--- src/rtl/ram_arbiter_pkg.sv ---
// rtl/ram_arbiter_pkg.sv - shared types and constants for the ram arbiter
// Purpose: arbiter FSM state encoding, default hold limit, counter widths and
//          a saturating increment used by the optional statistics counters.
// Ports:   none (package).
package ram_arbiter_pkg;

   typedef enum logic [1:0] {
      ARB_IDLE = 2'd0,
      ARB_OWN0 = 2'd1,
      ARB_OWN1 = 2'd2
   } arb_state_t;

   localparam int MAX_HOLD_DEFAULT = 4;
   localparam int HOLD_W           = 4;   // holds MAX_HOLD up to 15
   localparam int STAT_W           = 32;

   function automatic logic [STAT_W-1:0] sat_inc(input logic [STAT_W-1:0] v);
      return (&v) ? v : v + STAT_W'(1);
   endfunction

endpackage

--- src/rtl/ram_arbiter_arb_rr2.sv ---
// rtl/ram_arbiter_arb_rr2.sv - combinational two-way round-robin pick
// Purpose: chooses which master may access the ram this cycle from the
//          requests, the previous winner and the current ownership state.
// Ports:   req0/req1    request from master 0/1
//          last_winner  master granted most recently (1 = master 1)
//          hold_full    owner has used up its consecutive-grant allowance
//          state        current ownership state (IDLE / OWN0 / OWN1)
//          gnt0/gnt1    one-hot (or zero) pick
module arb_rr2
   import ram_arbiter_pkg::*;
(
   input  logic       req0,
   input  logic       req1,
   input  logic       last_winner,
   input  logic       hold_full,
   input  arb_state_t state,
   output logic       gnt0,
   output logic       gnt1
);

   always_comb begin
      gnt0 = 1'b0;
      gnt1 = 1'b0;
      case (state)
         ARB_IDLE: begin
            // On a tie the master that did not win last time goes first.
            gnt0 = req0 & (~req1 | last_winner);
            gnt1 = req1 & (~req0 | ~last_winner);
         end
         ARB_OWN0: begin
            if (hold_full & req1) gnt1 = 1'b1;
            else                  gnt0 = req0;
         end
         ARB_OWN1: begin
            if (hold_full & req0) gnt0 = 1'b1;
            else                  gnt1 = req1;
         end
         default: begin
            gnt0 = 1'b0;
            gnt1 = 1'b0;
         end
      endcase
   end

endmodule

--- src/rtl/ram_arbiter.sv ---
// rtl/ram_arbiter.sv - shares the single-port data ram between cpu and debug ports
// Purpose: one ram access per cycle, round-robin with lock and a hold limit,
//          read data returned one cycle after the read grant.
//          Optional statistics counters are built when RAM_ARB_STATS_EN is defined.
// Ports:   clk, reset (synchronous, active-high)
//          m0_* cpu data port, m1_* debug/loader port:
//             req, we, lock, addr, wdata in; gnt (combinational), rvalid, rdata out
//          ram_wr_sig, ram_addr, ram_wr_data to the ram; ram_rd_data from the ram
//          stat_gnt0, stat_gnt1, stat_conflict (RAM_ARB_STATS_EN only)
module ram_arbiter
   import ram_arbiter_pkg::*;
#(
   parameter int ADDR_W   = 32,
   parameter int DATA_W   = 32,
   parameter int MAX_HOLD = MAX_HOLD_DEFAULT
)(
   input  logic              clk,
   input  logic              reset,
   input  logic              m0_req,
   input  logic              m0_we,
   input  logic              m0_lock,
   input  logic [ADDR_W-1:0] m0_addr,
   input  logic [DATA_W-1:0] m0_wdata,
   output logic              m0_gnt,
   output logic              m0_rvalid,
   output logic [DATA_W-1:0] m0_rdata,
   input  logic              m1_req,
   input  logic              m1_we,
   input  logic              m1_lock,
   input  logic [ADDR_W-1:0] m1_addr,
   input  logic [DATA_W-1:0] m1_wdata,
   output logic              m1_gnt,
   output logic              m1_rvalid,
   output logic [DATA_W-1:0] m1_rdata,
   output logic              ram_wr_sig,
   output logic [ADDR_W-1:0] ram_addr,
   output logic [DATA_W-1:0] ram_wr_data,
   input  logic [DATA_W-1:0] ram_rd_data
`ifdef RAM_ARB_STATS_EN
   ,
   output logic [STAT_W-1:0] stat_gnt0,
   output logic [STAT_W-1:0] stat_gnt1,
   output logic [STAT_W-1:0] stat_conflict
`endif
);

   localparam logic [HOLD_W-1:0] MAX_HOLD_V = HOLD_W'(MAX_HOLD);

   arb_state_t        state, state_nxt;
   logic              last_winner;
   logic [HOLD_W-1:0] hold_cnt, hold_nxt;
   logic              rd_pend, rd_owner;
   logic              pick0, pick1;
   logic              hold_full;

   assign hold_full = (hold_cnt >= MAX_HOLD_V);

   arb_rr2 u_arb (
      .req0        (m0_req),
      .req1        (m1_req),
      .last_winner (last_winner),
      .hold_full   (hold_full),
      .state       (state),
      .gnt0        (pick0),
      .gnt1        (pick1)
   );

   // State register.
   always_ff @(posedge clk) begin
      if (reset) state <= ARB_IDLE;
      else       state <= state_nxt;
   end

   // Next state and hold count. Ownership survives only while the winner
   // keeps lock asserted; the count only runs while the other side waits.
   always_comb begin
      state_nxt = ARB_IDLE;
      hold_nxt  = '0;
      if (pick0) begin
         if (m0_lock) begin
            state_nxt = ARB_OWN0;
            if (m1_req) hold_nxt = (state == ARB_OWN0) ? hold_cnt + HOLD_W'(1) : HOLD_W'(1);
         end
      end else if (pick1) begin
         if (m1_lock) begin
            state_nxt = ARB_OWN1;
            if (m0_req) hold_nxt = (state == ARB_OWN1) ? hold_cnt + HOLD_W'(1) : HOLD_W'(1);
         end
      end
   end

   // Outputs. Everything is forced quiet while reset is asserted.
   always_comb begin
      m0_gnt      = pick0 & ~reset;
      m1_gnt      = pick1 & ~reset;
      ram_wr_sig  = 1'b0;
      ram_addr    = '0;
      ram_wr_data = '0;
      if (m0_gnt) begin
         ram_wr_sig  = m0_we;
         ram_addr    = m0_addr;
         ram_wr_data = m0_wdata;
      end else if (m1_gnt) begin
         ram_wr_sig  = m1_we;
         ram_addr    = m1_addr;
         ram_wr_data = m1_wdata;
      end
      m0_rvalid = ~reset & rd_pend & ~rd_owner;
      m1_rvalid = ~reset & rd_pend & rd_owner;
      m0_rdata  = m0_rvalid ? ram_rd_data : '0;
      m1_rdata  = m1_rvalid ? ram_rd_data : '0;
   end

   // Round-robin memory, hold counter and the read-return tag.
   always_ff @(posedge clk) begin
      if (reset) begin
         last_winner <= 1'b1;
         hold_cnt    <= '0;
         rd_pend     <= 1'b0;
         rd_owner    <= 1'b0;
      end else begin
         if (pick0 | pick1) last_winner <= pick1;
         hold_cnt <= hold_nxt;
         rd_pend  <= (pick0 & ~m0_we) | (pick1 & ~m1_we);
         rd_owner <= pick1;
      end
   end

`ifdef RAM_ARB_STATS_EN
   always_ff @(posedge clk) begin
      if (reset) begin
         stat_gnt0     <= '0;
         stat_gnt1     <= '0;
         stat_conflict <= '0;
      end else begin
         if (m0_gnt)          stat_gnt0     <= sat_inc(stat_gnt0);
         if (m1_gnt)          stat_gnt1     <= sat_inc(stat_gnt1);
         if (m0_req & m1_req) stat_conflict <= sat_inc(stat_conflict);
      end
   end
`endif

endmodule

--- config.mk ---
export PLATFORM = asap7
export DESIGN_NAME = ram_arbiter
export DESIGN_NICKNAME = d
export VERILOG_FILES = /design/src/rtl/ram_arbiter_pkg.sv /design/src/rtl/ram_arbiter_arb_rr2.sv /design/src/rtl/ram_arbiter.sv
export SDC_FILE = /design/constraint.sdc
export NUM_CORES = 1
export LEC_CHECK = 0
export ABC_AREA = 1
export BUFFER_PORTS_ARGS = -buffer_cell BUFx2_ASAP7_75t_R
export CORE_MARGIN = 1
export CORE_UTILIZATION = 27
export CORNER = WC
export DETAILED_ROUTE_END_ITERATION = 10
export MAX_ROUTING_LAYER = M5
export PLACE_DENSITY = 0.67
export SYNTH_ARGS = -nofsm -noshare
export SYNTH_HDL_FRONTEND = slang
export SYNTH_SLANG_ARGS = --single-unit
--- constraint.sdc ---
# times in ps, capacitances in fF
create_clock -name clk -period 320 [get_ports clk]
set_input_delay 32 -clock clk [delete_from_list [all_inputs] [get_ports clk]]
set_output_delay 32 -clock clk [all_outputs]
set_load 2 [all_outputs]
--- asap7_excerpts/config.mk ---
# Some lines of asap7/config.mk
# The design's config.mk overrides what is set with ?=.
export DONT_USE_CELLS          = *x1p*_ASAP7* *xp*_ASAP7*
export DONT_USE_CELLS          += SDF* ICG*
export IO_PLACER_H             ?= M4
export IO_PLACER_V             ?= M5
export PLACE_DENSITY ?= 0.60
export MIN_ROUTING_LAYER       ?= M2
export MIN_CLK_ROUTING_LAYER   ?= M4
export MAX_ROUTING_LAYER       ?= M7
--- asap7_excerpts/tech.lef ---
# Some lines of asap7/lef/asap7_tech_1x_201209.lef
LAYER M1
  TYPE ROUTING ;
  DIRECTION VERTICAL ;
  PITCH 0.036 ;
  WIDTH 0.018 ;
END M1
LAYER M2
  TYPE ROUTING ;
  DIRECTION HORIZONTAL ;
  WIDTH 0.018 ;
  PITCH 0.045 0.036 ;
END M2
LAYER M3
  TYPE ROUTING ;
  DIRECTION VERTICAL ;
  PITCH 0.036 ;
  WIDTH 0.018 ;
END M3
LAYER M4
  TYPE ROUTING ;
  DIRECTION HORIZONTAL ;
  PITCH 0.048 ;
  WIDTH 0.024 ;
END M4
LAYER M5
  TYPE ROUTING ;
  DIRECTION VERTICAL ;
  PITCH 0.048 ;
  WIDTH 0.024 ;
END M5
LAYER M6
  TYPE ROUTING ;
  DIRECTION HORIZONTAL ;
  PITCH 0.064 ;
  WIDTH 0.032 ;
END M6
LAYER M7
  TYPE ROUTING ;
  DIRECTION VERTICAL ;
  PITCH 0.064 ;
  WIDTH 0.032 ;
  TYPE ROUTING ;
  DIRECTION VERTICAL ;
END M7
# Some lines of asap7/lef/asap7sc7p5t_28_R_1x_220121a.lef
SITE asap7sc7p5t
  CLASS CORE ;
  SIZE 0.054 BY 0.270 ;
END asap7sc7p5t
--- asap7_excerpts/setRC.tcl ---
# Some lines of asap7/setRC.tcl
# kohm/um and fF/um, for estimates until the routed wires are extracted.
set_layer_rc -layer M2 -resistance 4.62311E-02 -capacitance 1.84542E-01
set_layer_rc -layer M3 -resistance 3.63251E-02 -capacitance 1.53955E-01
set_layer_rc -layer M4 -resistance 2.03083E-02 -capacitance 1.89434E-01
set_layer_rc -layer M5 -resistance 1.93005E-02 -capacitance 1.71593E-01
set_layer_rc -layer M6 -resistance 1.18619E-02 -capacitance 1.76146E-01
set_layer_rc -layer M7 -resistance 1.25311E-02 -capacitance 1.47030E-01
set_wire_rc -signal -resistance 3.23151E-02 -capacitance 1.73323E-01
set_wire_rc -clock -resistance 5.13971E-02 -capacitance 1.44549E-01
--- asap7_excerpts/cells.lib ---
/* Parts of the Liberty data used for synthesis and timing (excerpt, values as in the source).
   Cells: for some kinds of gate, the type with the most instances after synthesis (run 1). It also
   covers part of the worst setup path after synthesis (run 1). Some of that path's arcs have their
   delay table, with only the index points near the path's slews and loads. Of an arc's conditions,
   only those that set its delay on the path are kept. Further tables are examples, with their first
   few index points only. All files have the units and conditions of the first. Other cells,
   attributes and tables are omitted. */
/* asap7/lib/NLDM/asap7sc7p5t_AO_RVT_SS_nldm_211120.lib.gz */
library (asap7sc7p5t_AO_RVT_SS_nldm_211120) {
  delay_model : table_lookup;
  capacitive_load_unit (1,ff);
  leakage_power_unit : "1pW";
  time_unit : "1ps";
  voltage_unit : "1V";
  nom_temperature : 100;
  nom_voltage : 0.63;
  operating_conditions (PVT_0P63V_100C) {
    process : 1;
    temperature : 100;
    voltage : 0.63;
  }
  lu_table_template (delay_template_7x7_x1) {
    variable_1 : input_net_transition;
    variable_2 : total_output_net_capacitance;
  }
  cell (AO21x1_ASAP7_75t_R) {
    area : 0.08748;
    pin (Y) {
      direction : output;
      function : "(A1 * A2) + (B)";
      max_capacitance : 46.08;
      timing () {
        related_pin : "B";
        timing_sense : positive_unate;
        timing_type : combinational;
        when : "(!A1 * A2)";
        cell_fall (delay_template_7x7_x1) {
          index_1 ("20, 40");
          index_2 ("0.72, 1.44");
          values ( \
            "34.9007, 39.5338", \
            "39.6074, 44.2429" \
          );
        }
      }
    }
    pin (A1) {
      direction : input;
      capacitance : 0.514506;
      rise_capacitance : 0.514506;
      fall_capacitance : 0.50706;
    }
    pin (A2) {
      direction : input;
      capacitance : 0.528252;
      rise_capacitance : 0.528014;
      fall_capacitance : 0.528252;
    }
    pin (B) {
      direction : input;
      capacitance : 0.529141;
      rise_capacitance : 0.525341;
      fall_capacitance : 0.529141;
    }
  }
}
/* asap7/lib/NLDM/asap7sc7p5t_INVBUF_RVT_SS_nldm_220122.lib.gz */
library (asap7sc7p5t_INVBUF_RVT_SS_nldm_211120) {
  lu_table_template (delay_template_7x7_x1) {
    variable_1 : input_net_transition;
    variable_2 : total_output_net_capacitance;
  }
  cell (BUFx12f_ASAP7_75t_R) {
    area : 0.26244;
    leakage_power () {
      value : 11315.4;
    }
    pin (Y) {
      direction : output;
      function : "A";
      max_capacitance : 368.64;
      timing () {
        related_pin : "A";
        timing_sense : positive_unate;
        timing_type : combinational;
        cell_rise (delay_template_7x7_x1) {
          index_1 ("10, 20, 40, 80");
          index_2 ("5.76, 11.52, 23.04, 46.08");
          values ( \
            "22.8209, 26.7596, 33.6961, 46.7635", \
            "26.4584, 30.3715, 37.3318, 50.3473", \
            "32.95, 36.8993, 43.8158, 56.9376", \
            "42.113, 46.1799, 53.2984, 66.4738" \
          );
        }
      }
    }
    pin (A) {
      direction : input;
      capacitance : 2.17579;
      rise_capacitance : 2.17579;
      fall_capacitance : 2.17482;
    }
  }
  cell (INVx1_ASAP7_75t_R) {
    area : 0.04374;
    leakage_power () {
      value : 707.158;
    }
    pin (Y) {
      direction : output;
      function : "!A";
      max_capacitance : 46.08;
    }
    pin (A) {
      direction : input;
      capacitance : 0.578766;
      rise_capacitance : 0.578766;
      fall_capacitance : 0.578112;
    }
  }
  cell (INVx4_ASAP7_75t_R) {
    area : 0.08748;
    pin (Y) {
      direction : output;
      function : "!A";
      max_capacitance : 184.32;
      timing () {
        related_pin : "A";
        timing_sense : negative_unate;
        timing_type : combinational;
        cell_rise (delay_template_7x7_x1) {
          index_1 ("20, 40, 80, 160");
          index_2 ("2.88, 5.76");
          values ( \
            "14.5135, 19.4828", \
            "19.2144, 26.0585", \
            "25.3503, 34.9555", \
            "33.1468, 46.2314" \
          );
        }
      }
    }
    pin (A) {
      direction : input;
      capacitance : 2.17094;
      rise_capacitance : 2.17094;
      fall_capacitance : 2.16903;
    }
  }
}
/* asap7/lib/NLDM/asap7sc7p5t_SEQ_RVT_SS_nldm_220123.lib */
library (asap7sc7p5t_SEQ_RVT_SS_nldm_220123) {
  lu_table_template (delay_template_7x7) {
    variable_1 : input_net_transition;
    variable_2 : total_output_net_capacitance;
  }
  cell (DFFHQNx1_ASAP7_75t_R) {
    area : 0.2916;
    leakage_power () {
      value : 3148.24;
    }
    pin (QN) {
      direction : output;
      function : "IQN";
      max_capacitance : 46.08;
      timing () {
        related_pin : "CLK";
        timing_sense : non_unate;
        timing_type : rising_edge;
        cell_fall (delay_template_7x7) {
          index_1 ("5, 10");
          index_2 ("2.88, 5.76");
          values ( \
            "90.3294, 109.369", \
            "92.1511, 111.196" \
          );
        }
      }
    }
    pin (CLK) {
      direction : input;
      capacitance : 0.446638;
      rise_capacitance : 0.446567;
      fall_capacitance : 0.446638;
    }
    pin (D) {
      direction : input;
      capacitance : 0.524726;
      rise_capacitance : 0.524726;
      fall_capacitance : 0.518657;
    }
    ff (IQN,IQNN) {
      clocked_on : "CLK";
      next_state : "!D";
    }
  }
}
/* asap7/lib/NLDM/asap7sc7p5t_SIMPLE_RVT_SS_nldm_211120.lib.gz */
library (asap7sc7p5t_SIMPLE_RVT_SS_nldm_211120) {
  lu_table_template (delay_template_7x7_x1) {
    variable_1 : input_net_transition;
    variable_2 : total_output_net_capacitance;
  }
  power_lut_template (power_template_7x7_x1) {
    variable_1 : input_transition_time;
    variable_2 : total_output_net_capacitance;
  }
  cell (AND2x2_ASAP7_75t_R) {
    area : 0.08748;
    leakage_power () {
      value : 2258.46;
    }
    pin (Y) {
      direction : output;
      function : "(A * B)";
      max_capacitance : 92.16;
    }
    pin (A) {
      direction : input;
      capacitance : 0.447496;
      rise_capacitance : 0.447496;
      fall_capacitance : 0.437154;
    }
    pin (B) {
      direction : input;
      capacitance : 0.490388;
      rise_capacitance : 0.489888;
      fall_capacitance : 0.490388;
    }
  }
  cell (NAND2x2_ASAP7_75t_R) {
    area : 0.1458;
    pin (Y) {
      direction : output;
      function : "(!A) + (!B)";
      max_capacitance : 92.16;
      timing () {
        related_pin : "B";
        timing_sense : negative_unate;
        timing_type : combinational;
        cell_rise (delay_template_7x7_x1) {
          index_1 ("10, 20, 40");
          index_2 ("1.44, 2.88, 5.76");
          values ( \
            "14.2328, 19.1879, 28.5666", \
            "17.7064, 22.496, 32.0957", \
            "23.2688, 29.5775, 39.4848" \
          );
        }
      }
    }
    pin (A) {
      direction : input;
      capacitance : 1.79122;
      rise_capacitance : 1.79122;
      fall_capacitance : 1.73033;
    }
    pin (B) {
      direction : input;
      capacitance : 1.91095;
      rise_capacitance : 1.91095;
      fall_capacitance : 1.90864;
    }
  }
  cell (NAND3x1_ASAP7_75t_R) {
    area : 0.16038;
    leakage_power () {
      value : 1108.92;
    }
    pin (Y) {
      direction : output;
      function : "(!A) + (!B) + (!C)";
      max_capacitance : 46.08;
      internal_power () {
        related_pin : "C";
        rise_power (power_template_7x7_x1) {
          index_1 ("5, 10, 20");
          index_2 ("0.72, 1.44");
          values ( \
            "0.386201, 0.386565", \
            "0.382732, 0.383036", \
            "0.375276, 0.377325" \
          );
        }
      }
    }
    pin (A) {
      direction : input;
      capacitance : 1.2053;
      rise_capacitance : 1.2042;
      fall_capacitance : 1.2053;
    }
    pin (B) {
      direction : input;
      capacitance : 1.17111;
      rise_capacitance : 1.17111;
      fall_capacitance : 1.12726;
    }
    pin (C) {
      direction : input;
      capacitance : 1.11928;
      rise_capacitance : 1.11928;
      fall_capacitance : 1.06684;
    }
  }
}
Yosys cells after proc, flatten, opt, wreduce, memory -nomap -nowiden --
Cells that the tools add are included.
Operators by class: reduce and logical (&&, ||, !) cells 1, magnitude comparators 1, divide/modulo/power cells 0, equality and inequality tests 2, multiplexer cells 26, bitwise gates (word level) 22, add/sub/neg operators 1, $mul 0, shift-type cells 0
Operators by type and width (count):
- $mux W32 | 6
- $mux W4 | 8
- $and A1 B1 Y1 | 11
- $mux W1 | 7
- $not A1 Y1 | 7
- $mux W2 | 3
- $pmux W1 S3 | 2
- $add A4 B1 Y4 const B | 1
- $ge A4 B3 Y1 const B | 1
- $or A1 B1 Y1 | 4
- $eq A2 B1 Y1 const B | 1
- $eq A2 B2 Y1 const B | 1
- $logic_not A2 Y1 | 1
Word-level totals: memories 0, ROM bits 0, input bits 168, latch bits 0, RAM bits 0, bits in registers 9

Depth between registers and ports, before layout --
Gate-level depths: netlist (run 1).
word-level depth 7, gate-level depth with buffers 9

Modules after synthesis --
From an unflattened synthesis (run 1), not the netlist that was laid out.
Unflattened totals: cell total of the unflattened synthesis 223, area total of the unflattened synthesis 27.133 um^2
Modules (own cells, without submodules):
- ram_arbiter | cells an instance 204, sequential area each 2.624 um^2, area an instance 25.180 um^2, times used 1
- arb_rr2 | cells an instance 19, sequential area each 0.000 um^2, area an instance 1.954 um^2, times used 1

Worst setup path before layout (run 1) --
Ideal clock, no wire load.
path type reg2out, start reg state[1], end out ram_addr[0], arrival 337.5 ps, path slack -49.5 ps, cell stages (with the launch flop) 9, cell sequence DFFHQNx1 -> INVx4 -> NAND2x1 -> AO21x1 -> AOI21x1 -> BUFx12f -> BUFx12f -> NAND3x1 -> NAND2x2
On the way: word-level cells in the longest chain between the ends 5, elaborated cells between the ends (all ways) 9, classes of those cells eq/ne: 2; mux: 4; bitwise: 2; reduce/logical: 1
RTL lines:
- start: declaration | line ram_arbiter.sv:49 | arb_state_t state, state_nxt;
- start signal: assignment | line ram_arbiter.sv:71 | else state <= state_nxt;
- $eq A2 B2 Y1, or another cell as far along | line ram_arbiter_arb_rr2.sv:24 | case (state)
- $pmux W1 S3 | line ram_arbiter_arb_rr2.sv:24
- $and A1 B1 Y1 | line ram_arbiter.sv:95 | m1_gnt = pick1 & ~reset;
- $mux W32 | line ram_arbiter.sv:103 | end else if (m1_gnt) begin
- $mux W32 * | line ram_arbiter.sv:99 | if (m0_gnt) begin
- end: declaration | line ram_arbiter.sv:36 | output logic [ADDR_W-1:0] ram_addr,
Every way passes the cells marked *; elsewhere a longest branch is shown, timed or not.

Worst setup path after layout (run 1) --
start reg state[1], end out ram_wr_data[22]
On the way: word-level cells in the longest chain between the ends 5, elaborated cells between the ends (all ways) 9, classes of those cells eq/ne: 2; mux: 4; bitwise: 2; reduce/logical: 1
RTL lines:
- $eq A2 B2 Y1, or another cell as far along | line ram_arbiter_arb_rr2.sv:24
- $pmux W1 S3 | line ram_arbiter_arb_rr2.sv:24
- $and A1 B1 Y1 | line ram_arbiter.sv:95
- $mux W32 | line ram_arbiter.sv:103
- $mux W32 * | line ram_arbiter.sv:99
- end: declaration | line ram_arbiter.sv:37 | output logic [DATA_W-1:0] ram_wr_data,
Marks and branches as above.

Cells and area after synthesis (run 1), for the excerpt's cell types --
Instances and area:
- NAND3x1 | count 120, total area 19.246 um^2
- NAND2x2 | count 66, total area 9.623 um^2
- AND2x2 | count 65, total area 5.686 um^2
- BUFx12f | count 16, total area 4.199 um^2
- INVx1 | count 12, total area 0.525 um^2
- DFFHQNx1 | count 8, total area 2.333 um^2
- AO21x1 | count 2, total area 0.175 um^2
- INVx4 | count 1, total area 0.087 um^2
- other types (20) | count 74, total area 9.287 um^2
- all cells | count 364, total area 51.161 um^2

Cell delays on the worst setup path before layout (run 1) --
Ideal clock, no wire load.
Launch: path type reg2out, launch clock arrival 0.0 ps
Arcs:
- DFFHQNx1 | arc CLK -> QN, edges rise -> fall, input transition 0.0 ps, fanout 3, output load 5.28 fF, arc delay 104.3 ps, output arrival 104.3 ps
- INVx4 | arc A -> Y, edges fall -> rise, input transition 77.2 ps, fanout 5, output load 5.17 fF, arc delay 32.4 ps, output arrival 136.7 ps
- NAND2x1 | arc B -> Y, edges rise -> fall, input transition 39.3 ps, fanout 2, output load 0.98 fF, arc delay 19.3 ps, output arrival 156.0 ps
- AO21x1 | arc B -> Y, edges fall -> fall, input transition 21.1 ps, fanout 1, output load 1.03 fF, arc delay 37.2 ps, output arrival 193.2 ps
- AOI21x1 | arc A1 -> Y, edges fall -> rise, input transition 18.4 ps, fanout 1, output load 2.18 fF, arc delay 27.3 ps, output arrival 220.5 ps
- BUFx12f | arc A -> Y, edges rise -> rise, input transition 42.6 ps, fanout 8, output load 16.15 fF, arc delay 40.3 ps, output arrival 260.8 ps
- BUFx12f | arc A -> Y, edges rise -> rise, input transition 27.4 ps, fanout 10, output load 12.04 fF, arc delay 33.1 ps, output arrival 293.9 ps
- NAND3x1 | arc A -> Y, edges rise -> fall, input transition 21.9 ps, fanout 1, output load 1.91 fF, arc delay 20.3 ps, output arrival 314.2 ps
- NAND2x2 | arc B -> Y, edges fall -> rise, input transition 32.2 ps, fanout 1, output load 2.00 fF, arc delay 23.3 ps, output arrival 337.5 ps
At the end point: arrival 337.5 ps, data required time 288.0 ps, path slack -49.5 ps

==> results of run 1 <==
[path summary, 6_finish.rpt]
| path | startpoint | endpoint | cells past startpoint |
|---|---|---|---|
| setup reg to reg | state[1]$_SDFF_PP0_ | hold_cnt[0]$_SDFF_PP0_ | 10 |
| setup / recovery | state[1]$_SDFF_PP0_ | ram_wr_data[22] | 10 |
| hold / removal | m1_lock | state[1]$_SDFF_PP0_ | 2 |
| hold reg to reg | hold_cnt[1]$_SDFF_PP0_ | hold_cnt[1]$_SDFF_PP0_ | 2 |
[state kept, by name, indices dropped and copies added, names as in the netlist]
| register | count |
|---|---|
| rd_owner | 1 |
| state | 2 |
| last_winner | 1 |
| hold_cnt | 3 |
| rd_pend | 1 |
[cell usage after synthesis]
cell type / instances
OA211x2: 1
INVx2: 1
NAND2x2: 66
BUFx12f: 16
DFFHQNx1: 8
BUFx4: 1
NAND2x1: 10
INVx4: 1
NOR2x1: 6
BUFx6f: 2
NAND3x2: 10
INVx3: 1
AND3x1: 4
OAI21x1: 3
BUFx5: 2
OR3x1: 2
AO21x1: 2
AOI21x1: 6
NOR3x1: 2
INVx1: 12
AND2x2: 65
BUFx2: 11
BUFx3: 6
NOR2x2: 1
OA21x2: 2
NAND3x1: 120
AND4x2: 1
AND3x4: 2
[per-layer routing]
metal	vias up	global-route usage, %	share of wire (%)
M4	200	2.906	10
M2	2311	16.45	33
M6	0	-	0
M3	352	15.29	45
M1	1821	-	-
M5	0	4.779	12
M7	-	-	0
[logic make-up after synthesis]
| logic type | Yosys count | share of synthesized area [%] |
|---|---|---|
| and+or+nand+nor | 289 | 78.94 |
| buffers and inverters | 53 | 13.48 |
| AOI/OAI and AO/OA | 14 | 3.021 |
| DFF | 8 | 4.560 |
[where the power goes]
| group | total (mW) | internal (mW) | switching [mW] |
|---|---|---|---|
| combinational | 0.214 | 0.104 | 0.109 |
| clock | 0.0209 | 0.0131 | 0.00780 |
| sequential | 0.0256 | 0.0248 | 0.000736 |
[what timing repair did]
item,4_1_cts,5_1_grt
gates resized for setup,287,64
setup buffers,8,4
setup endpoints to repair,141,141
pin swaps,32,32
gates cloned,10,0
[cell usage in the layout, fill, tap and decap left out, types with 2 or more instances in the layout]
cell type and n:
AND3x1 3, NAND2x2 68, BUFx3 16, OR3x1 2
NOR2x1 5, INVx1 8, BUFx12f 17, NOR2x2 2
AND3x4 3, OA21x2 2, AOI21x1 6, AO21x1 2
NAND3x1 95, NAND2x1 8, BUFx4 3, BUFx2 216
NAND3x2 35, DFFHQNx1 8, INVx2 4, AND2x4 64
BUFx6f 112, OAI21x1 3, NOR3x1 2
[worst register-to-register path, stage delays in order (launching register included)]
cell and delay (ps):
DFFHQNx1 87, BUFx6f 40, INVx6 17, NAND2x2 14, AO21x1 37, AOI21x1 29
BUFx6f 43, BUFx12f 36, BUFx3 29, NAND2x1 12, AOI21x1 16
[cell type report]
class | instances | area, um^2 | area share (%)
inverters | 15 | 0.9623 | 1.024
well taps | 100 | 2.916 | 3.102
multi-input cells | 303 | 49.24 | 52.37
clock buffers | 3 | 0.3062 | 0.3257
repair buffers | 363 | 38.26 | 40.69
flip-flops and latches | 8 | 2.333 | 2.481
==> qor.yml, run 1 <==
status: "finished with violations"
violations: "negative setup slack"
path_cells: "BUFx6f -> NAND2x2 -> NOR2x1 -> NOR2x1 -> AOI21x1 -> BUFx6f -> BUFx12f -> NAND3x1 -> NAND2x2 -> BUFx2"
worst-slew-pin-transition_ps: 148.7
hold_buffers: 0
setup_viol: 141
post_layout_nonfiller_instances: 792
cts_root_buf: "BUFx4"
crit_fanout: 13
gp_congestion: 0.5934
routed_wl_mm: 1.725
num_rows: 50
netlist_instances: 364
die_h_um: 15.77
dp.cells: 771
rsz0062_at_grt: "yes"
critPathKind: "reg2out"
synthTopCellsByArea: "NAND3x1, NAND2x2, AND2x2"
cts-buffers-inserted: 3
cap_violations: 0
dr_wl_m3_um: 776
cts-htree-levels: 1
synth_top_area_share_pct: 37.62
dp_slack_ps: -109.9
synth_seq_cells: 8
setup_tns_ps: -13845
crit_path_top_delay_cell: "DFFHQNx1"
cts_buffer_depth: 2
nets: 862
period_minus_slack_ps: 483.6
final_util_pct: 50.77
io_buffers: 300
wl_per_cell_um: 2.178
vias: 4684
initial_utilization_pct: 27.63
cp_slowest_stage_delay_ps: 87
clock_sinks: 8
area_growth_pct: 83.76
overflow: 0
power_mw: 0.2609
place_area_um2: 75.47
drt-initial-drc-count: 86
syn_area_um2: 51.16
critical_path_arrival_ps: 452
synth_area_per_cell_um2: 0.1406
hold_viol_final: 0
relSlewSlack_pct: 53.53
critical_path_buf_inv_count: 4
wl_m2_um: 561
clk_latency_ps: 66
drc: 0
ant_nets: 0
clk_pin_slew_ps: 20
power_density_nw_per_um2: 2775
ys_types: 28
n_antenna_cell: 0
fp.dieW_um: 15.77
start_kind: "register"
yosysTopAreaCell: "NAND3x1"
slew_violations: 0
grt.total_usage_pct: 10.44
dieArea_um2: 248.5
fill_cells: 819
fin_hold_ws_ps: 11.96
ir_drop_mv: 1.280
synth_warnings: 1
postSynthNetCount: 532
drt-vias-per-instance: 5.914
grt_pass1_vias: 4934
dpl.hpwl_mm: 1.306
worstHoldPathType: "in2reg"
drive_above_1_share_pct: 79.48
worst_slack_ps: -163.6
cts_tree: "built"
r2r_slack_ps: -61
end_kind: "output port"
io_pins: 301
grt_max_degree: 33
clock_skew_ps: 1.891
grt_pass1_wl_mm: 2.570
m4_length_um: 177
p_leak_nw: 1728
yosysSeqAreaShare_pct: 4.560
critPathTopFamily: "buffers and inverters"
stdcell_area_um2: 94.01
coreArea_um2: 185.2
worstPathRequired_ps: 288
max_freq_mhz: 2068
firstDrtPassIters: 4
finalCritPeriodShare_pct: 151.1
Power figures use the tool's default switching activity.
==> run 2, diff against run 1 <==
- SKIP_CTS_REPAIR_TIMING: default -> 1
==> run 2 against run 1 <==
Against the previous run:
- the run still ends with negative setup slack unresolved
- sequential power hardly changed
- combinational power is 5% lower
- flip-flop and latch count is the same
- worst setup slack worse by 5.9 ps
- clock skew down 0.052 ps
==> qor.yml, run 2 (synthesis results as in run 1) <==
violations: "negative setup slack"  # unchanged
clock_skew_ps: 1.838  # was 1.891 ps
hold_viol_final: 0  # unchanged
initial_utilization_pct: 27.63  # unchanged
ir_drop_mv: 1.288  # was 1.280 mV
worstPathRequired_ps: 288  # about the same
status: "finished with violations"  # unchanged
r2r_slack_ps: -77  # was -61 ps
relSlewSlack_pct: 56.96  # was 53.53%
final_cell_mix: "BUFx2, NAND3x1, BUFx6f, NAND2x2, AND2x4"  # was BUFx2, BUFx6f, NAND3x1, NAND2x2, AND2x4
end_kind: "output port"  # unchanged
power_mw: 0.2504  # was 0.2609 mW
grt.total_usage_pct: 8.891  # was 10.44%
final_common_cell: "BUFx2"  # unchanged
firstDrtPassIters: 2  # was 4
largest_register_ffs: 3  # unchanged
power_density_nw_per_um2: 2792  # was 2775 nW/um^2
dpl.hpwl_mm: 1.306  # unchanged
critPathKind: "reg2out"  # unchanged
drc: 0  # unchanged
fp.dieW_um: 15.77  # unchanged
slew_violations: 0  # unchanged
routed_wl_mm: 1.670  # was 1.725 mm
die_h_um: 15.77  # unchanged
cts_buffer_depth: 2  # unchanged
crit_fanout: 11  # was 13
period_minus_slack_ps: 489.5  # was 483.6 ps
cts_tree: "built"  # unchanged
clk_latency_ps: 66  # about the same
cts_root_buf: "BUFx4"  # unchanged
io_buffers: 300  # unchanged
rr_worst_depth: 9  # was 10
wl_per_cell_um: 2.106  # was 2.178 um
p_leak_nw: 1605  # was 1728 nW
overflow: 0  # unchanged
m2_usage_pct: 14.37  # was 16.45%
area_growth_pct: 75.29  # was 83.76%
post_layout_nonfiller_instances: 793  # was 792
setup_viol: 141  # unchanged
num_rows: 50  # unchanged
rsz0062_at_grt: "yes"  # unchanged
nets: 863  # was 862
grt_pass1_wl_mm: 2.241  # was 2.570 mm
finalCritPeriodShare_pct: 153.0  # was 151.1%
cap_violations: 0  # unchanged
reg2reg_from: "state[1]$_SDFF_PP0_"  # unchanged
worst-slew-pin-transition_ps: 137.7  # was 148.7 ps
coreArea_um2: 185.2  # unchanged
worst_slack_ps: -169.5  # was -163.6 ps
m3_usage_pct: 12.33  # was 15.29%
cp-startpoint: "state[1]$_SDFF_PP0_"  # unchanged
start_kind: "register"  # unchanged
ant_nets: 0  # unchanged
dp.cells: 771  # unchanged
critical_path_arrival_ps: 458  # was 452 ps
max_freq_mhz: 2043  # was 2068 MHz
top_usage_layer: "M2"  # unchanged
cts-htree-levels: 1  # unchanged
n_antenna_cell: 0  # unchanged
endpoint: "ram_addr[29]"  # was ram_wr_data[22]
worstHoldPathType: "in2reg"  # unchanged
drt-initial-drc-count: 60  # was 86
drt-vias-per-instance: 5.868  # was 5.914
top_register: "hold_cnt"  # unchanged
cts-buffers-inserted: 3  # unchanged
gp_congestion: 0.5934  # unchanged
vias: 4653  # was 4684
grt_pass1_vias: 4598  # was 4934
drive_above_1_share_pct: 77.34  # was 79.48%
io_pins: 301  # unchanged
grtUsagem4_pct: 2.650  # was 2.906%
clk_pin_slew_ps: 20  # about the same
clock_sinks: 8  # unchanged
r2r-end: "rd_owner$_SDFF_PP0_"  # was hold_cnt[0]$_SDFF_PP0_
dieArea_um2: 248.5  # unchanged
grt_max_degree: 34  # was 33
reg_top3: "hold_cnt x3, state x2"  # unchanged
==> run 2: cell types whose count changed in the layout (fill, tap and decap cells not counted), moves of 2 or more <==
cell / previous run / this run
INVx2: 4 / 2
AND2x4: 64 / 39
AND2x2: 1 / 26
BUFx2: 216 / 222
NAND3x1: 95 / 108
NAND3x2: 35 / 22
INVx1: 8 / 10
BUFx6f: 112 / 96
BUFx3: 16 / 28
==> run 2: worst max-delay path, cell delays in order (launching register included) <==
cell      delay, ps
DFFHQNx1        108
BUFx3            44
NOR3x1           20
NOR2x1           23
AOI21x1          21
BUFx3            39
BUFx10           43
NAND3x1          34
NAND2x2          17
BUFx2            35
==> run 2: worst min path at each step <==
| stage | start | slack, ps | cells past startpoint | to |
|---|---|---|---|---|
| 2_1_floorplan | m0_lock | 51 | 1 | state[0]$_SDFF_PP0_ |
| 3_3_place_gp | m0_lock | 83 | 2 | state[0]$_SDFF_PP0_ |
| 3_5_place_dp | m1_lock | 83 | 2 | state[1]$_SDFF_PP0_ |
| 4_1_cts | m1_lock | 11 | 2 | state[1]$_SDFF_PP0_ |
| 5_1_grt | m1_lock | 10 | 2 | state[1]$_SDFF_PP0_ |
| 6_report | m1_lock | 12 | 2 | state[1]$_SDFF_PP0_ |
==> run 2: cell type report <==
type | instances | area, um^2
Fill cell | 867 | 95.48
Multi-Input combinational cell | 303 | 46.07
Timing Repair Buffer | 364 | 37.15
Tap cell | 100 | 2.916
Sequential cell | 8 | 2.333
Inverter | 15 | 0.9040
Clock buffer | 3 | 0.3062
==> run 2: through the flow <==
| step | hold slack [ps] | util, % | setup slack, ps | instance area, um^2 | setup TNS (ps) |
|---|---|---|---|---|---|
| CTS | 11.12 | 40.92 | -183.5 | 75.77 | -15051 |
| finish | 11.95 | 48.43 | -169.5 | 89.68 | -14035 |
| global placement | 82.88 | 40.76 | -105.1 | 75.47 | -7098 |
| floorplan | 50.72 | - | -48.55 | 51.34 | -3445 |
| global route | 9.928 | 48.43 | -185.9 | 89.68 | -15761 |
| detailed placement | 83.31 | 40.76 | -109.9 | 75.47 | -7263 |
==> run 2: power by group <==
part           internal [mW]  switching, mW  total (mW)
registers             0.0248       0.000877      0.0257
clock network         0.0131        0.00781      0.0209
logic                 0.0998          0.102       0.204
total                  0.138          0.111       0.250
==> run 2: routing by layer <==
metal / up-vias / wire length (um)
M7: - / 0
M6: 0 / 0
M5: 0 / 197
M4: 196 / 168
M3: 345 / 755
M2: 2279 / 550
M1: 1833 / -
==> run 3, diff against run 2 <==
- BUFFER_PORTS_ARGS: -buffer_cell BUFx2_ASAP7_75t_R -> default
- DONT_BUFFER_PORTS: default -> 1
- PLACE_DENSITY: 0.67 -> 0.52
==> run 3 against run 2 <==
Against the previous run:
- the flow still finishes with violations (negative setup slack)
- critical path type unchanged
- first-iteration DRC count is 10% higher
- sequential power hardly changed
- total power is 28% lower
- clock skew is 0.36 ps lower
- largest cell class unchanged
- register-to-register slack better by 18 ps
- clock power hardly changed
- worst setup slack better by 20 ps
- hold slack worse by 12 ps
- highest routed layer unchanged
- critical path depth is 1 lower
==> qor.yml, run 3 (synthesis results as in run 1) <==
whs_path_depth: 3  # was 2
start_kind: "register"  # unchanged
power_density_nw_per_um2: 2937  # was 2792 nW/um^2
finalCritPeriodShare_pct: 146.8  # was 153.0%
place_area_um2: 52.52  # was 75.47 um^2
overflow: 0  # unchanged
final_cell_mix: "NAND3x1, NAND2x2, AND2x4, BUFx6f, NAND3x2"  # was BUFx2, NAND3x1, BUFx6f, NAND2x2, AND2x4
r2r_slack_ps: -59  # was -77 ps
routed_wl_mm: 1.393  # was 1.670 mm
drt-initial-drc-count: 66  # was 60
cts-htree-levels: 1  # unchanged
grt.total_usage_pct: 7.512  # was 8.891%
final_util_pct: 33.19  # was 48.43%
end_kind: "output port"  # unchanged
slew_violations: 0  # unchanged
io_buffers: 0  # was 300
r2r-end: "rd_pend$_SDFF_PP0_"  # was rd_owner$_SDFF_PP0_
hold-path-endpoint: "hold_cnt[0]$_SDFF_PP0_"  # was state[1]$_SDFF_PP0_
hold_start: "m1_req"  # was m1_lock
worstPathRequired_ps: 288  # about the same
clk_pin_slew_ps: 19  # was 20 ps
io_pins: 301  # unchanged
dp.cells: 461  # was 771
post_layout_nonfiller_instances: 486  # was 793
gp_congestion: 0.6033  # was 0.5934
dpl.hpwl_mm: 1.139  # was 1.306 mm
p_leak_nw: 889.3  # was 1605 nW
cts_buffer_depth: 2  # unchanged
critical_path_arrival_ps: 438  # was 458 ps
largest_register_ffs: 3  # unchanged
vias: 3335  # was 4653
rr_worst_depth: 9  # unchanged
n_antenna_cell: 0  # unchanged
reg2reg_from: "state[1]$_SDFF_PP0_"  # unchanged
critical_path_buf_inv_count: 3  # was 4
cts_tree: "built"  # unchanged
grt_pass1_wl_mm: 1.838  # was 2.241 mm
critPathTopFamily: "buffers and inverters"  # unchanged
grt_max_degree: 36  # was 34
cts-buffers-inserted: 3  # unchanged
drc: 0  # unchanged
ant_nets: 0  # unchanged
worstHoldPathType: "in2reg"  # unchanged
worst_slack_ps: -149.7  # was -169.5 ps
ir_drop_mv: 1.053  # was 1.288 mV
coreArea_um2: 185.2  # unchanged
area_growth_pct: 20.12  # was 75.29%
grt_pass1_vias: 3335  # was 4598
nets: 556  # was 863
period_minus_slack_ps: 469.7  # was 489.5 ps
firstDrtPassIters: 2  # unchanged
setup_tns_ps: -11199  # was -14035 ps
violations: "negative setup slack"  # unchanged
drive_above_1_share_pct: 58.81  # was 77.34%
max_freq_mhz: 2129  # was 2043 MHz
drt-vias-per-instance: 6.862  # was 5.868
dieArea_um2: 248.5  # unchanged
fin_hold_ws_ps: 0.2062  # was 11.95 ps
power_mw: 0.1805  # was 0.2504 mW
clock_skew_ps: 1.475  # was 1.838 ps
crit_path_top_delay_cell: "DFFHQNx1"  # unchanged
dp_slack_ps: -89.43  # was -109.9 ps
wl_m2_um: 389  # was 550 um
relSlewSlack_pct: 56.04  # was 56.96%
stdcell_area_um2: 61.45  # was 89.68 um^2
worst-slew-pin-transition_ps: 140.7  # was 137.7 ps
num_rows: 50  # unchanged
wl_per_cell_um: 2.866  # was 2.106 um
clock_sinks: 8  # unchanged
top_register: "hold_cnt"  # unchanged
status: "finished with violations"  # unchanged
cts_root_buf: "BUFx4"  # unchanged
path_cells: "BUFx3 -> NOR3x1 -> NOR2x1 -> AOI21x1 -> BUFx6f -> BUFx12f -> NAND3x1 -> NAND2x2"  # was BUFx3 -> NOR3x1 -> NOR2x1 -> AOI21x1 -> BUFx3 -> BUFx10 -> NAND3x1 -> NAND2x2 -> BUFx2
rsz0062_at_grt: "yes"  # unchanged
initial_utilization_pct: 27.63  # unchanged
cap_violations: 0  # unchanged
final_common_cell: "NAND3x1"  # was BUFx2
cp_slowest_stage_delay_ps: 108  # about the same
crit_fanout: 8  # was 11
setup_viol: 139  # was 141
reg_top3: "hold_cnt x3, state x2"  # unchanged
critPathKind: "reg2out"  # unchanged
fp.dieW_um: 15.77  # unchanged
clk_latency_ps: 66  # about the same
m4_length_um: 216  # was 168 um
dr_wl_m3_um: 613  # was 755 um
die_h_um: 15.77  # unchanged
hold_viol_final: 0  # unchanged
==> run 3: how the worst max path moves through the flow <==
stage / from / to / slack, ps / depth (start not counted)
detailed placement: state[1]$_SDFF_PP0_ / ram_wr_data[0] / -89 / 8
global placement: state[1]$_SDFF_PP0_ / ram_wr_data[0] / -86 / 8
finish: state[1]$_SDFF_PP0_ / ram_addr[4] / -150 / 8
CTS: state[1]$_SDFF_PP0_ / ram_wr_data[0] / -163 / 8
global route: state[1]$_SDFF_PP0_ / ram_wr_data[16] / -165 / 8
floorplan: state[1]$_SDFF_PP0_ / ram_addr[0] / -49 / 8
==> run 3: worst min-delay path: stages <==
cell	delay [ps]
AND3x1	20
NAND2x1	18
AOI21x1	15
==> run 3: layout make-up <==
| class | instances | area (um^2) |
|---|---|---|
| multi-input cells | 303 | 46.48 |
| clock buffers | 3 | 0.3062 |
| inverters | 15 | 0.9185 |
| well taps | 100 | 2.916 |
| repair buffers | 57 | 8.500 |
| fillers | 808 | 123.7 |
| flip-flops and latches | 8 | 2.333 |
==> run 3: layer usage <==
metal  up-vias  global-route usage, %  share of wire (%)
M7           -                      -                  0
M6           0                      -                  0
M5           0                  3.551                 13
M4         161                  4.199                 16
M3         342                  11.28                 44
M2        1610                  9.509                 28
M1        1222                      -                  -
==> run 3: power breakdown <==
| group | internal [mW] | switching, mW |
|---|---|---|
| Clock | 0.0131 | 0.00794 |
| Combinational | 0.0539 | 0.0790 |
| Sequential | 0.0248 | 0.000875 |
